File: config.mk
export PLATFORM = ihp-sg13g2
export DESIGN_NAME = pc_call_stack_flat
export DESIGN_NICKNAME = d
export VERILOG_FILES = /design/src/rtl/pc_pkg.sv /design/src/rtl/pc_call_stack_if.sv /design/src/rtl/pc_ret_stack.sv /design/src/rtl/pc_call_stack.sv /design/src/flat_wrapper.sv
export SDC_FILE = /design/constraint.sdc
export NUM_CORES = 1
export LEC_CHECK = 0
export ABC_AREA = 1
export ABC_CLOCK_PERIOD_IN_PS = 1700
export BUFFER_PORTS_ARGS = -buffer_cell sg13g2_buf_4
export CORE_MARGIN = 20
export CORE_UTILIZATION = 35
export DETAILED_ROUTE_END_ITERATION = 8
export PLACE_DENSITY_LB_ADDON = 0.1
export SLEW_MARGIN = 10
export SYNTH_ARGS = -nofsm -noshare
export SYNTH_HDL_FRONTEND = slang
export SYNTH_HIERARCHICAL = 1
export SYNTH_SLANG_ARGS = --single-unit
File: constraint.sdc
create_clock -name clk -period 1.7 [get_ports clk]
set_clock_uncertainty 0.15 [all_clocks]
set_input_delay 0.085 -clock clk [delete_from_list [all_inputs] [get_ports clk]]
set_output_delay 0.085 -clock clk [all_outputs]
set_load 0.05 [all_outputs]
File: src/rtl/pc_pkg.sv
// Shared definitions for the program counter: operation encoding, request priority
// order and a constant-evaluable clog2 for sizing the return-stack pointer.
package pc_pkg;

  typedef enum logic [2:0] {
    OP_NONE,
    OP_LOAD,
    OP_CALL,
    OP_RET,
    OP_BRANCH,
    OP_INCR
  } op_e;

  localparam int unsigned NUM_PRIO = 5;

  // Index 0 is the highest priority.
  localparam op_e OP_PRIO [NUM_PRIO] = '{OP_LOAD, OP_CALL, OP_RET, OP_BRANCH, OP_INCR};

  function automatic int unsigned clog2(input int unsigned n);
    int unsigned r;
    r = 0;
    while ((32'd1 << r) < n) r = r + 1;
    return r;
  endfunction

  // req[i] corresponds to OP_PRIO[i]; the highest-priority asserted request wins.
  function automatic op_e pick_op(input logic [NUM_PRIO-1:0] req);
    op_e op;
    op = OP_NONE;
    for (int i = NUM_PRIO - 1; i >= 0; i--) begin
      if (req[i]) op = OP_PRIO[i];
    end
    return op;
  endfunction

endpackage

File: src/rtl/pc_call_stack_if.sv
// Request/response bundle between the fetch controller and the program counter.
interface pc_call_stack_if #(
  parameter int unsigned SIZE = 8
);
  logic            incr;
  logic            load;
  logic            branch;
  logic            call;
  logic            ret;
  logic [SIZE-1:0] addr;
  logic [SIZE-1:0] offset;
  logic [SIZE-1:0] out;
  logic            stack_full;
  logic            stack_empty;
  logic            stack_err;

  modport master (
    output incr, load, branch, call, ret, addr, offset,
    input  out, stack_full, stack_empty, stack_err
  );

  modport slave (
    input  incr, load, branch, call, ret, addr, offset,
    output out, stack_full, stack_empty, stack_err
  );
endinterface

File: src/rtl/pc_ret_stack.sv
// LIFO of return addresses. Push-when-full and pop-when-empty are silently ignored;
// full/empty are registered so they carry no input-to-output path.
module pc_ret_stack
  import pc_pkg::*;
#(
  parameter int unsigned SIZE        = 8,
  parameter int unsigned STACK_DEPTH = 4
) (
  input  logic            clk,
  input  logic            reset,
  input  logic            push,
  input  logic            pop,
  input  logic [SIZE-1:0] din,
  output logic [SIZE-1:0] dout,
  output logic            full,
  output logic            empty
);

  localparam int unsigned PTR_W = clog2(STACK_DEPTH + 1);
  localparam int unsigned IDX_W = (STACK_DEPTH > 1) ? clog2(STACK_DEPTH) : 1;

  logic [SIZE-1:0]  mem_q [2**IDX_W];
  logic [PTR_W-1:0] depth_q, depth_d;
  logic             full_q, empty_q;
  logic             do_push, do_pop;
  logic [IDX_W-1:0] wr_idx, rd_idx;

  assign do_push = push & ~full_q;
  assign do_pop  = pop & ~empty_q & ~do_push;
  assign wr_idx  = IDX_W'(depth_q);
  assign rd_idx  = IDX_W'(depth_q - PTR_W'(1));

  always_comb begin
    depth_d = depth_q;
    if (do_push)     depth_d = depth_q + PTR_W'(1);
    else if (do_pop) depth_d = depth_q - PTR_W'(1);
  end

  always_ff @(posedge clk) begin
    if (reset) begin
      depth_q <= '0;
      full_q  <= 1'b0;
      empty_q <= 1'b1;
    end else begin
      depth_q <= depth_d;
      full_q  <= (depth_d == PTR_W'(STACK_DEPTH));
      empty_q <= (depth_d == '0);
    end
  end

  // Storage is not reset; entries above depth are don't-care.
  always_ff @(posedge clk) begin
    if (!reset && do_push) mem_q[wr_idx] <= din;
  end

  assign dout  = mem_q[rd_idx];
  assign full  = full_q;
  assign empty = empty_q;

endmodule

File: src/rtl/pc_call_stack.sv
// Program counter with jump, relative branch, and call/return through a return stack.
// One operation per cycle chosen by fixed priority; all outputs are registered.
module pc_call_stack
  import pc_pkg::*;
#(
  parameter int unsigned   SIZE        = 8,
  parameter int unsigned   STACK_DEPTH = 4,
  parameter bit            EDGE_INCR   = 1'b1,
  parameter logic [SIZE-1:0] RESET_ADDR  = '0
) (
  input logic           clk,
  input logic           reset,
  pc_call_stack_if.slave bus
);

  logic [SIZE-1:0] pc_q, pc_d;
  logic            err_q, err_d;
  logic            incr_prev_q;
  logic            incr_go;
  logic            push, pop;
  logic [SIZE-1:0] stack_top;
  logic            stack_full, stack_empty;
  op_e             op;

  assign incr_go = EDGE_INCR ? (bus.incr & ~incr_prev_q) : bus.incr;
  assign op      = pick_op({incr_go, bus.branch, bus.ret, bus.call, bus.load});

  always_comb begin
    pc_d  = pc_q;
    err_d = err_q;
    push  = 1'b0;
    pop   = 1'b0;
    unique case (op)
      OP_LOAD: pc_d = bus.addr;
      OP_CALL: begin
        if (stack_full) begin
          err_d = 1'b1;
        end else begin
          push = 1'b1;
          pc_d = bus.addr;
        end
      end
      OP_RET: begin
        if (stack_empty) begin
          err_d = 1'b1;
        end else begin
          pop  = 1'b1;
          pc_d = stack_top;
        end
      end
      OP_BRANCH: pc_d = pc_q + bus.offset;
      OP_INCR:   pc_d = pc_q + SIZE'(1);
      default:   ;
    endcase
  end

  // incr history tracks the raw input every cycle, so an edge lost to a
  // higher-priority op is not replayed later.
  always_ff @(posedge clk) begin
    if (reset) begin
      pc_q        <= RESET_ADDR;
      err_q       <= 1'b0;
      incr_prev_q <= 1'b0;
    end else begin
      pc_q        <= pc_d;
      err_q       <= err_d;
      incr_prev_q <= bus.incr;
    end
  end

  pc_ret_stack #(
    .SIZE        (SIZE),
    .STACK_DEPTH (STACK_DEPTH)
  ) u_ret_stack (
    .clk   (clk),
    .reset (reset),
    .push  (push),
    .pop   (pop),
    .din   (pc_q + SIZE'(1)),
    .dout  (stack_top),
    .full  (stack_full),
    .empty (stack_empty)
  );

  assign bus.out         = pc_q;
  assign bus.stack_full  = stack_full;
  assign bus.stack_empty = stack_empty;
  assign bus.stack_err   = err_q;

endmodule

File: src/flat_wrapper.sv
// flat-port wrapper written by rule: the top's interface ports become plain ports
module pc_call_stack_flat import pc_pkg::*;
#(
  parameter int unsigned   SIZE        = 8,
  parameter int unsigned   STACK_DEPTH = 4,
  parameter bit            EDGE_INCR   = 1'b1,
  parameter logic [SIZE-1:0] RESET_ADDR  = '0
)
  (clk, reset, bus_incr, bus_load, bus_branch, bus_call, bus_ret, bus_addr, bus_offset, bus_out, bus_stack_full, bus_stack_empty, bus_stack_err);
  pc_call_stack_if #(.SIZE(SIZE)) bus_i ();
  input logic clk;
  input logic reset;
  input wire logic [$bits(bus_i.incr)-1:0] bus_incr;
  input wire logic [$bits(bus_i.load)-1:0] bus_load;
  input wire logic [$bits(bus_i.branch)-1:0] bus_branch;
  input wire logic [$bits(bus_i.call)-1:0] bus_call;
  input wire logic [$bits(bus_i.ret)-1:0] bus_ret;
  input wire logic [$bits(bus_i.addr)-1:0] bus_addr;
  input wire logic [$bits(bus_i.offset)-1:0] bus_offset;
  output wire logic [$bits(bus_i.out)-1:0] bus_out;
  output wire logic [$bits(bus_i.stack_full)-1:0] bus_stack_full;
  output wire logic [$bits(bus_i.stack_empty)-1:0] bus_stack_empty;
  output wire logic [$bits(bus_i.stack_err)-1:0] bus_stack_err;
  assign bus_i.incr = bus_incr;
  assign bus_i.load = bus_load;
  assign bus_i.branch = bus_branch;
  assign bus_i.call = bus_call;
  assign bus_i.ret = bus_ret;
  assign bus_i.addr = bus_addr;
  assign bus_i.offset = bus_offset;
  assign bus_out = bus_i.out;
  assign bus_stack_full = bus_i.stack_full;
  assign bus_stack_empty = bus_i.stack_empty;
  assign bus_stack_err = bus_i.stack_err;
  pc_call_stack #(.SIZE(SIZE), .STACK_DEPTH(STACK_DEPTH), .EDGE_INCR(EDGE_INCR), .RESET_ADDR(RESET_ADDR)) u_core (.clk(clk), .reset(reset), .bus(bus_i));
endmodule
File: ihp-sg13g2_excerpts/config.mk
# Some lines of ihp-sg13g2/config.mk
# A value set with ?= is a default, which the design's own settings replace.
export DONT_USE_CELLS += \
sg13g2_lgcp_1 \
sg13g2_sighold \
sg13g2_slgcp_1 \
sg13g2_dfrbp_2
export CORE_MARGIN ?= 17.5
export PLACE_DENSITY ?= 0.65
export MIN_ROUTING_LAYER    ?= Metal2
export MAX_ROUTING_LAYER    ?= Metal5
File: ihp-sg13g2_excerpts/tech.lef
# Some lines of ihp-sg13g2/lef/sg13g2_tech.lef
LAYER Metal1
  TYPE ROUTING ;
  DIRECTION HORIZONTAL ;
  PITCH 0.42 ;
  WIDTH 0.16 ;
END Metal1
LAYER Metal2
  TYPE ROUTING ;
  DIRECTION VERTICAL ;
  PITCH 0.48 ;
  WIDTH 0.20 ;
END Metal2
LAYER Metal3
  TYPE ROUTING ;
  DIRECTION HORIZONTAL ;
  PITCH 0.42 ;
  WIDTH 0.20 ;
END Metal3
LAYER Metal4
  TYPE ROUTING ;
  DIRECTION VERTICAL ;
  PITCH 0.48 ;
  WIDTH 0.20 ;
END Metal4
LAYER Metal5
  TYPE ROUTING ;
  DIRECTION HORIZONTAL ;
  PITCH 0.42 ;
  WIDTH 0.20 ;
END Metal5
# Some lines of ihp-sg13g2/lef/sg13g2_stdcell.lef
SITE CoreSite
  CLASS CORE ;
  SIZE 0.48 BY 3.78 ;
END CoreSite
File: ihp-sg13g2_excerpts/setRC.tcl
# Some lines of ihp-sg13g2/setRC.tcl
# kohm/um and pF/um, for estimates until the routed wires are extracted.
set_layer_rc -layer Metal2 -resistance 2.53519E-03 -capacitance 1.69121E-04
set_layer_rc -layer Metal3 -resistance 1.54329E-03 -capacitance 1.82832E-04
set_layer_rc -layer Metal4 -resistance 6.31424E-04 -capacitance 1.66454E-04
set_layer_rc -layer Metal5 -resistance 6.84051E-04 -capacitance 8.57431E-05
set_wire_rc -signal -resistance 2.07259E-03 -capacitance 1.73072E-04
set_wire_rc -clock -resistance 2.48603E-03 -capacitance 1.44812E-04
File: ihp-sg13g2_excerpts/cells.lib
/* An excerpt, not the whole library; the values are those that the flow read. Cells: for some kinds
   of gate, the type with the most total area after synthesis. It also covers part of the worst
   setup path after synthesis. Some of that path's arcs have their delay table, with only the index
   points near the path's slews and loads. Of an arc's conditions, only those that set its delay on
   the path are kept. Other cells, attributes and tables are omitted. */
/* ihp-sg13g2/lib/sg13g2_stdcell_typ_1p20V_25C.lib */
library (sg13g2_stdcell_typ_1p20V_25C) {
  delay_model : table_lookup;
  capacitive_load_unit (1,pf);
  leakage_power_unit : "1pW";
  time_unit : "1ns";
  voltage_unit : "1V";
  nom_temperature : 25;
  nom_voltage : 1.2;
  operating_conditions (sg13g2_stdcell_typ_1p20V_25C) {
    process : 1;
    temperature : 25;
    voltage : 1.2;
  }
  lu_table_template (TIMING_DELAY_7x7ds1) {
    variable_1 : input_net_transition;
    variable_2 : total_output_net_capacitance;
  }
  cell (sg13g2_a221oi_1) {
    area : 14.5152;
    pin (Y) {
      direction : "output";
      function : "!((A1*A2)+(B1*B2)+C1)";
      timing () {
        related_pin : "B1";
        timing_sense : negative_unate;
        timing_type : combinational;
        when : "(A1 * !A2 * B2 * !C1)";
        cell_rise (TIMING_DELAY_7x7ds1) {
          index_1 ("0.0186, 0.0966, 0.174");
          index_2 ("0.001, 0.0234, 0.039");
          values ( \
            "0.0954356, 0.296232, 0.433787", \
            "0.122105, 0.32595, 0.464102", \
            "0.141586, 0.351917, 0.490416" \
          );
        }
      }
    }
    pin (A1) {
      direction : "input";
      capacitance : 0.00296655;
      rise_capacitance : 0.00294125;
      fall_capacitance : 0.00299185;
    }
    pin (A2) {
      direction : "input";
      capacitance : 0.00300247;
      rise_capacitance : 0.00305076;
      fall_capacitance : 0.00295419;
    }
    pin (B1) {
      direction : "input";
      capacitance : 0.00292453;
      rise_capacitance : 0.00291621;
      fall_capacitance : 0.00293285;
    }
    pin (B2) {
      direction : "input";
      capacitance : 0.00302059;
      rise_capacitance : 0.00308525;
      fall_capacitance : 0.00295594;
    }
    pin (C1) {
      direction : "input";
      capacitance : 0.0028559;
      rise_capacitance : 0.00293337;
      fall_capacitance : 0.00277843;
    }
  }
  cell (sg13g2_a22oi_1) {
    area : 10.8486;
    cell_leakage_power : 138.865;
    pin (Y) {
      direction : "output";
      function : "!((A1*A2)+(B1*B2))";
    }
    pin (A1) {
      direction : "input";
      capacitance : 0.00310361;
      rise_capacitance : 0.00308057;
      fall_capacitance : 0.00312665;
    }
    pin (A2) {
      direction : "input";
      capacitance : 0.00309569;
      rise_capacitance : 0.00314706;
      fall_capacitance : 0.00304433;
    }
    pin (B1) {
      direction : "input";
      capacitance : 0.00303787;
      rise_capacitance : 0.00317505;
      fall_capacitance : 0.0029007;
    }
    pin (B2) {
      direction : "input";
      capacitance : 0.00301539;
      rise_capacitance : 0.00307879;
      fall_capacitance : 0.002952;
    }
  }
  cell (sg13g2_and2_1) {
    area : 9.072;
    pin (X) {
      direction : "output";
      function : "(A*B)";
      timing () {
        related_pin : "A";
        timing_sense : positive_unate;
        timing_type : combinational;
        cell_rise (TIMING_DELAY_7x7ds1) {
          index_1 ("0.0186, 0.0966");
          index_2 ("0.001, 0.0234, 0.039");
          values ( \
            "0.0662975, 0.135082, 0.178785", \
            "0.0984872, 0.168245, 0.211872" \
          );
        }
      }
    }
    pin (A) {
      direction : "input";
      capacitance : 0.00254256;
      rise_capacitance : 0.00254437;
      fall_capacitance : 0.00254074;
    }
    pin (B) {
      direction : "input";
      capacitance : 0.00253612;
      rise_capacitance : 0.0025895;
      fall_capacitance : 0.00248274;
    }
  }
  cell (sg13g2_dfrbpq_1) {
    area : 48.9888;
    cell_leakage_power : 510.516;
    pin (Q) {
      direction : "output";
      function : "IQ";
      timing () {
        related_pin : "CLK";
        timing_sense : non_unate;
        timing_type : rising_edge;
        cell_rise (TIMING_DELAY_7x7ds1) {
          index_1 ("0.0186, 0.0966");
          index_2 ("0.039, 0.0648, 0.108");
          values ( \
            "0.264872, 0.336742, 0.456284", \
            "0.303134, 0.374646, 0.494267" \
          );
        }
      }
    }
    pin (CLK) {
      direction : "input";
      capacitance : 0.00276968;
      rise_capacitance : 0.00296935;
      fall_capacitance : 0.00253673;
    }
    pin (D) {
      direction : "input";
      capacitance : 0.00141962;
      rise_capacitance : 0.00140953;
      fall_capacitance : 0.00142972;
    }
    pin (RESET_B) {
      direction : "input";
      capacitance : 0.00508666;
      rise_capacitance : 0.00509659;
      fall_capacitance : 0.00507838;
    }
    ff (IQ,IQN) {
      clear : "RESET_B'";
      clocked_on : "CLK";
      next_state : "D";
    }
  }
  cell (sg13g2_nand2_1) {
    area : 7.2576;
    cell_leakage_power : 81.2456;
    pin (Y) {
      direction : "output";
      function : "!(A*B)";
      timing () {
        related_pin : "A";
        timing_sense : negative_unate;
        timing_type : combinational;
        cell_fall (TIMING_DELAY_7x7ds1) {
          index_1 ("0.0186, 0.0966, 0.174, 0.3294");
          index_2 ("0.001, 0.0234");
          values ( \
            "0.0301493, 0.124142", \
            "0.0529312, 0.165599", \
            "0.0657727, 0.201198", \
            "0.083334, 0.257155" \
          );
        }
      }
    }
    pin (A) {
      direction : "input";
      capacitance : 0.00288593;
      rise_capacitance : 0.00292764;
      fall_capacitance : 0.00284422;
    }
    pin (B) {
      direction : "input";
      capacitance : 0.00297812;
      rise_capacitance : 0.00309603;
      fall_capacitance : 0.0028602;
    }
  }
  cell (sg13g2_nor2b_2) {
    area : 12.7008;
    pin (Y) {
      direction : "output";
      function : "!(A+!B_N)";
      timing () {
        related_pin : "A";
        timing_sense : negative_unate;
        timing_type : combinational;
        cell_rise (TIMING_DELAY_7x7ds1) {
          index_1 ("0.0186, 0.0966, 0.174");
          index_2 ("0.001, 0.0468");
          values ( \
            "0.0307219, 0.166918", \
            "0.0513053, 0.202243", \
            "0.0617032, 0.235822" \
          );
        }
      }
    }
    pin (A) {
      direction : "input";
      capacitance : 0.00567165;
      rise_capacitance : 0.00582798;
      fall_capacitance : 0.00551533;
    }
    pin (B_N) {
      direction : "input";
      capacitance : 0.00268047;
      rise_capacitance : 0.00272502;
      fall_capacitance : 0.00263592;
    }
  }
  cell (sg13g2_o21ai_1) {
    area : 9.072;
    cell_leakage_power : 126.64;
    pin (Y) {
      direction : "output";
      function : "!((A1+A2)*B1)";
    }
    pin (A1) {
      direction : "input";
      capacitance : 0.00337155;
      rise_capacitance : 0.00346418;
      fall_capacitance : 0.00327892;
    }
    pin (A2) {
      direction : "input";
      capacitance : 0.0033406;
      rise_capacitance : 0.00352754;
      fall_capacitance : 0.00315366;
    }
    pin (B1) {
      direction : "input";
      capacitance : 0.00320963;
      rise_capacitance : 0.00329962;
      fall_capacitance : 0.00311964;
    }
  }
  cell (sg13g2_xnor2_1) {
    area : 14.5152;
    pin (Y) {
      direction : "output";
      function : "!(A^B)";
      timing () {
        related_pin : "B";
        timing_sense : positive_unate;
        timing_type : combinational;
        when : "A";
        cell_fall (TIMING_DELAY_7x7ds1) {
          index_1 ("0.0186, 0.0966");
          index_2 ("0.001, 0.0234");
          values ( \
            "0.0719399, 0.16319", \
            "0.103958, 0.197621" \
          );
        }
      }
    }
    pin (A) {
      direction : "input";
      capacitance : 0.00562179;
      rise_capacitance : 0.00565498;
      fall_capacitance : 0.0055886;
    }
    pin (B) {
      direction : "input";
      capacitance : 0.00508831;
      rise_capacitance : 0.00510961;
      fall_capacitance : 0.00506701;
    }
  }
}
* Cells and area after synthesis, for the excerpt's cell types *
instances and area
  cell              number  total area (um2)
  dfrbpq_1          47      2302.5
  nand2_1           66      479.0
  o21ai_1           45      408.2
  a22oi_1           17      184.4
  a221oi_1          10      145.2
  xnor2_1           7       101.6
  and2_1            8       72.6
  nor2b_2           4       50.8
  other types (19)  108     1012.4
  all cells         312     4756.7

* Worst setup path after synthesis, arc by arc *
OpenSTA, ideal clock, no wires.

launch
  path type = register to register
  clock arrival at the launching flip-flop = 0.0000 ns

arc by arc
  cell      arc     transitions  slew at the input (ns)  fanout  load capacitance (pF)  arc delay (ns)
  dfrbpq_1  CLK->Q  rise->rise   0.0000                  7       0.0738                 0.3527
  nand2_1   A->Y    rise->fall   0.3052                  2       0.0106                 0.1524
  nor2b_2   A->Y    fall->rise   0.1190                  2       0.0076                 0.0772
  and2_1    A->X    rise->rise   0.0665                  2       0.0108                 0.1164
  nand2_2   A->Y    rise->fall   0.0614                  2       0.0079                 0.0561
  nor2_1    B->Y    fall->rise   0.0660                  2       0.0081                 0.0940
  nand2_1   A->Y    rise->fall   0.0921                  1       0.0051                 0.0719
  xnor2_1   B->Y    fall->fall   0.0746                  2       0.0058                 0.1146
  a221oi_1  B1->Y   fall->rise   0.0801                  1       0.0031                 0.1355
  a21oi_1   A2->Y   rise->fall   0.1106                  1       0.0014                 0.0780

at the end point
  arrival = 1.2488 ns
  data required time = 1.4250 ns
  slack = 0.1763 ns

==> flow_metrics.py <==
metrics = {
    "clock_network": {
        "clock_insertion_delay_at_the_later_pin_of_the_skew_report_ns": 0.23,
        "ctsLongestPathBuffers": 2,
        "hold_buffers": 11,
        "clk_pin_slew_worst_paths_ns": 0.05,
        "maximum_level_of_the_cts_h_tree": 3,
        "cts-root-buf": "sg13g2_buf_4",
        "cts_buffers": 9,
        "cts_tree": "done",
        "cts_num_sinks": 47,
        "post-cts-setup-buffer-count": 0,
        "cts.repair.resized": 0,
    },
    "timing": {
        "final_hold_violating_endpoints": 0,
        "pins_over_their_fanout_limit": 0,
        "grt_setup_unrepaired": "no",
        "finalWorstSetupSlack_ns": 0.193,
        "fin_crit_sh_pct": 88.7,
        "slew_violations": 0,
        "report.final.setup_viol": 0,
        "layout_min_cycle_time_ns": 1.51,
        "fin_setup_tns_ns": 0,
        "tightestPinTransition_ns": 0.329,
        "max_freq_mhz": 663,
        "relSlewSlack_pct": 86.9,
    },
    "synthesis": {
        "yosysSeqAreaShare_pct": 48.4,
        "synth-warning-count": 5,
        "synth-seq-cells": 47,
        "library_cells_used_by_synthesis": 27,
        "netlist.top_cell.by_area": "sg13g2_dfrbpq_1",
        "synth_area_um2": 4760,
        "synthDominantCellAreaShare_pct": 48.4,
        "synth.area.top_cells": "sg13g2_dfrbpq_1 48%, sg13g2_nand2_1 10%, sg13g2_o21ai_1 8.6%, sg13g2_a22oi_1 3.9%, sg13g2_nand2_2 3.4%",
        "syn_area_per_cell_um2": 15.2,
        "netlist_instances": 312,
    },
    "drt": {
        "ant_nets": 0,
        "wl_um": 8650,
        "drc": 0,
        "detail_route.vias_per_cell": 5.41,
        "avgRoutedWirePerCell_um": 20.7,
        "via_count": 2262,
        "first_iter_violations": 79,
        "detail_route.first_pass.iterations": 4,
    },
    "worst_setup_path": {
        "worst_path_max_delay_cell": "sg13g2_dfrbpq_1",
        "maximum_fanout_along_the_worst_path": 7,
        "path_common_cell": "sg13g2_nand2_2",
        "critical_path.startpoint_type": "flip-flop",
        "worstSetupPathType": "reg2reg",
        "cp.required_ns": 1.66,
        "cp.arrival_ns": 1.46,
        "cp_slowest_stage_delay_ns": 0.27,
        "timing.critical_path.depth": 14,
        "worstRegToRegCells": 14,
        "worstSetupEndpointType": "flip-flop",
        "timing.critical_path.buf_inv": 0,
        "worst_path_dominant_cell_family": "simple AND/OR/NAND/NOR gates",
        "timing.critical_path.cells": "nand2_2, o21ai_1, nand2_2, nand2_2, nand2_2, nand2_2, nand2_2, nand2_2, nand2_2, nand2_2, nand2_2, nand3_1, nand3_1, a21oi_1",
    },
    "grt": {
        "grt_first_pass_wirelength_um": 14200,
        "antenna_violations_before_repair": 0,
        "global_route.usage.total_pct": 5.16,
        "grt_max_degree": 9,
        "gr-total-overflow": 0,
        "grt_pass1_vias": 2403,
    },
    "final_layout": {
        "drive_above_1_share_pct": 17.0,
        "fin_cells": 418,
        "antenna_cells_inserted": 0,
        "design_area_um2": 5870,
        "final_util_pct": 44.5,
        "finalNetCount": 442,
        "layout.filler_cells": 846,
        "area_growth_pct": 23.3,
    },
    "floorplanning": {
        "taps": 0,
        "die_h_um": 157,
        "io_pins": 34,
        "std_cell_rows": 30,
        "die_width_um": 157,
        "die_area_um2": 24500,
        "design.core.area_um2": 13200,
        "initial_utilization_pct": 36.1,
    },
    "pwr": {
        "power.ir.vdd_worst_v": 0.00364,
        "power_density_over_the_cells_nw_per_um2": 440,
        "total_leakage_power_uw": 0.476,
    },
    "place": {
        "placed_cells_incl_taps": 397,
        "dp_slack_ns": 0.223,
        "detailed_place.area_um2": 5550,
        "dp.final_hpwl_um": 6930,
        "io_buffer_count": 33,
        "routability_congestion_estimate_from_global_placement": 0.453,
    },
    "hold_path": {
        "timing.hold.worst.class": "in2reg",
        "worst_hold_path.num_cells": 5,
    },
    "status": {
        "status": "finished, final reports clean",
    },
    "job": {
        "drv.max_cap_violation_count": 0,
    },
}
[layout by cell type (no fill, tap or decap)]
master and n:
sg13g2_a21o_1 5, sg13g2_a21oi_1 7, sg13g2_a221oi_1 10, sg13g2_a22oi_1 17, sg13g2_and2_1 8, sg13g2_buf_1 14, sg13g2_buf_4 42, sg13g2_dfrbpq_1 47
sg13g2_dlygate4sd3_1 11, sg13g2_inv_1 26, sg13g2_inv_2 3, sg13g2_inv_4 1, sg13g2_nand2_1 66, sg13g2_nand2_2 15, sg13g2_nand2b_1 3, sg13g2_nand2b_2 1
sg13g2_nand3_1 9, sg13g2_nor2_1 10, sg13g2_nor2_2 5, sg13g2_nor2b_1 2, sg13g2_nor2b_2 4, sg13g2_nor3_1 5, sg13g2_nor4_1 1, sg13g2_o21ai_1 45
sg13g2_tiehi 47, sg13g2_xnor2_1 7, sg13g2_xor2_1 7
[layer usage]
| layer | share of wire (%) | wire [um] | vias to the layer above | track usage [%] |
|---|---|---|---|---|
| Metal5 | 0 | 0 | - | 0 |
| Metal4 | 1.5 | 128 | 0 | 0 |
| Metal3 | 47 | 4040 | 22 | 8.66 |
| Metal2 | 52 | 4470 | 987 | 12.4 |
| Metal1 | - | - | 1253 | - |
[final cells by class]
cell class / instances / area (um2) / share of cell area (%)
clock inverters: 1 / 5.44 / 0.0928
tie cells: 47 / 341 / 5.81
multi-input cells: 227 / 2160 / 36.8
inverters: 29 / 169 / 2.88
flip-flops and latches: 47 / 2300 / 39.2
repair buffers: 58 / 760 / 13.0
clock buffers: 9 / 131 / 2.23
[cell usage after synthesis]
cell,instances
sg13g2_nand2_1,66
sg13g2_dfrbpq_1,47
sg13g2_o21ai_1,45
sg13g2_inv_1,25
sg13g2_a22oi_1,17
sg13g2_nand2_2,15
sg13g2_a221oi_1,10
sg13g2_nor2_1,10
sg13g2_nand3_1,9
sg13g2_and2_1,8
sg13g2_a21oi_1,7
sg13g2_xnor2_1,7
sg13g2_xor2_1,7
sg13g2_a21o_1,5
sg13g2_nor2_2,5
sg13g2_nor3_1,5
sg13g2_buf_4,4
sg13g2_nor2b_2,4
sg13g2_inv_2,3
sg13g2_nand2b_1,3
sg13g2_buf_8,2
sg13g2_nor2b_1,2
sg13g2_tiehi,2
sg13g2_buf_1,1
sg13g2_inv_4,1
sg13g2_nand2b_2,1
sg13g2_nor4_1,1
[final timing paths]
kind                                                     start  slack [ns]                        endpoint
worst max-delay path                         u_core/bus.out[0]        0.19               u_core/bus.out[7]
worst min-delay path                             bus_offset[6]        0.03               u_core/bus.out[7]
worst max register to register               u_core/bus.out[0]        0.19               u_core/bus.out[7]
worst min register to register  u_core/u_ret_stack/mem_q[1][0]        0.14  u_core/u_ret_stack/mem_q[1][0]
[tightest hold or removal path, stage by stage]
cell	delay, ns
sg13g2_buf_4	0.06
sg13g2_nand2_1	0.05
sg13g2_nand3_1	0.08
sg13g2_nand3_1	0.05
sg13g2_a21oi_1	0.05
[state kept, by name, indices dropped and copies added, names as in the netlist]
register	cells
u_core/u_ret_stack/empty	1
u_core/u_ret_stack/full	1
u_core/u_ret_stack/mem_q	32
u_core/incr_prev_q	1
u_core/bus.out	8
u_core/bus.stack_err	1
u_core/u_ret_stack/depth_q	3
[per-stage QoR]
step | hold slack, ns | total power (uW)
after global routing | 0.0163 | 2700
after global placement | 0.101 | 2150
after detailed placement | 0.0986 | 2160
final | 0.0277 | 2580
after CTS | 0.0160 | 2610
after floorplan | -0.0123 | 2030
[where the power goes]
part           internal, uW  switching, uW
clock                   196            235
combinational           162            221
sequential             1700           67.4
total                  2060            523
[cells by family after synthesis]
| kind of cell | after synthesis | synth area share (%) |
|---|---|---|
| buffers and inverters | 36 | 5.91 |
| xor gates and xnor gates | 14 | 4.27 |
| AOI/OAI and AO/OA | 84 | 18.2 |
| and+or+nand+nor | 129 | 22.9 |
| other | 2 | 0.305 |
| DFF | 47 | 48.4 |
No activity file was read; power rests on OpenSTA's default activity.
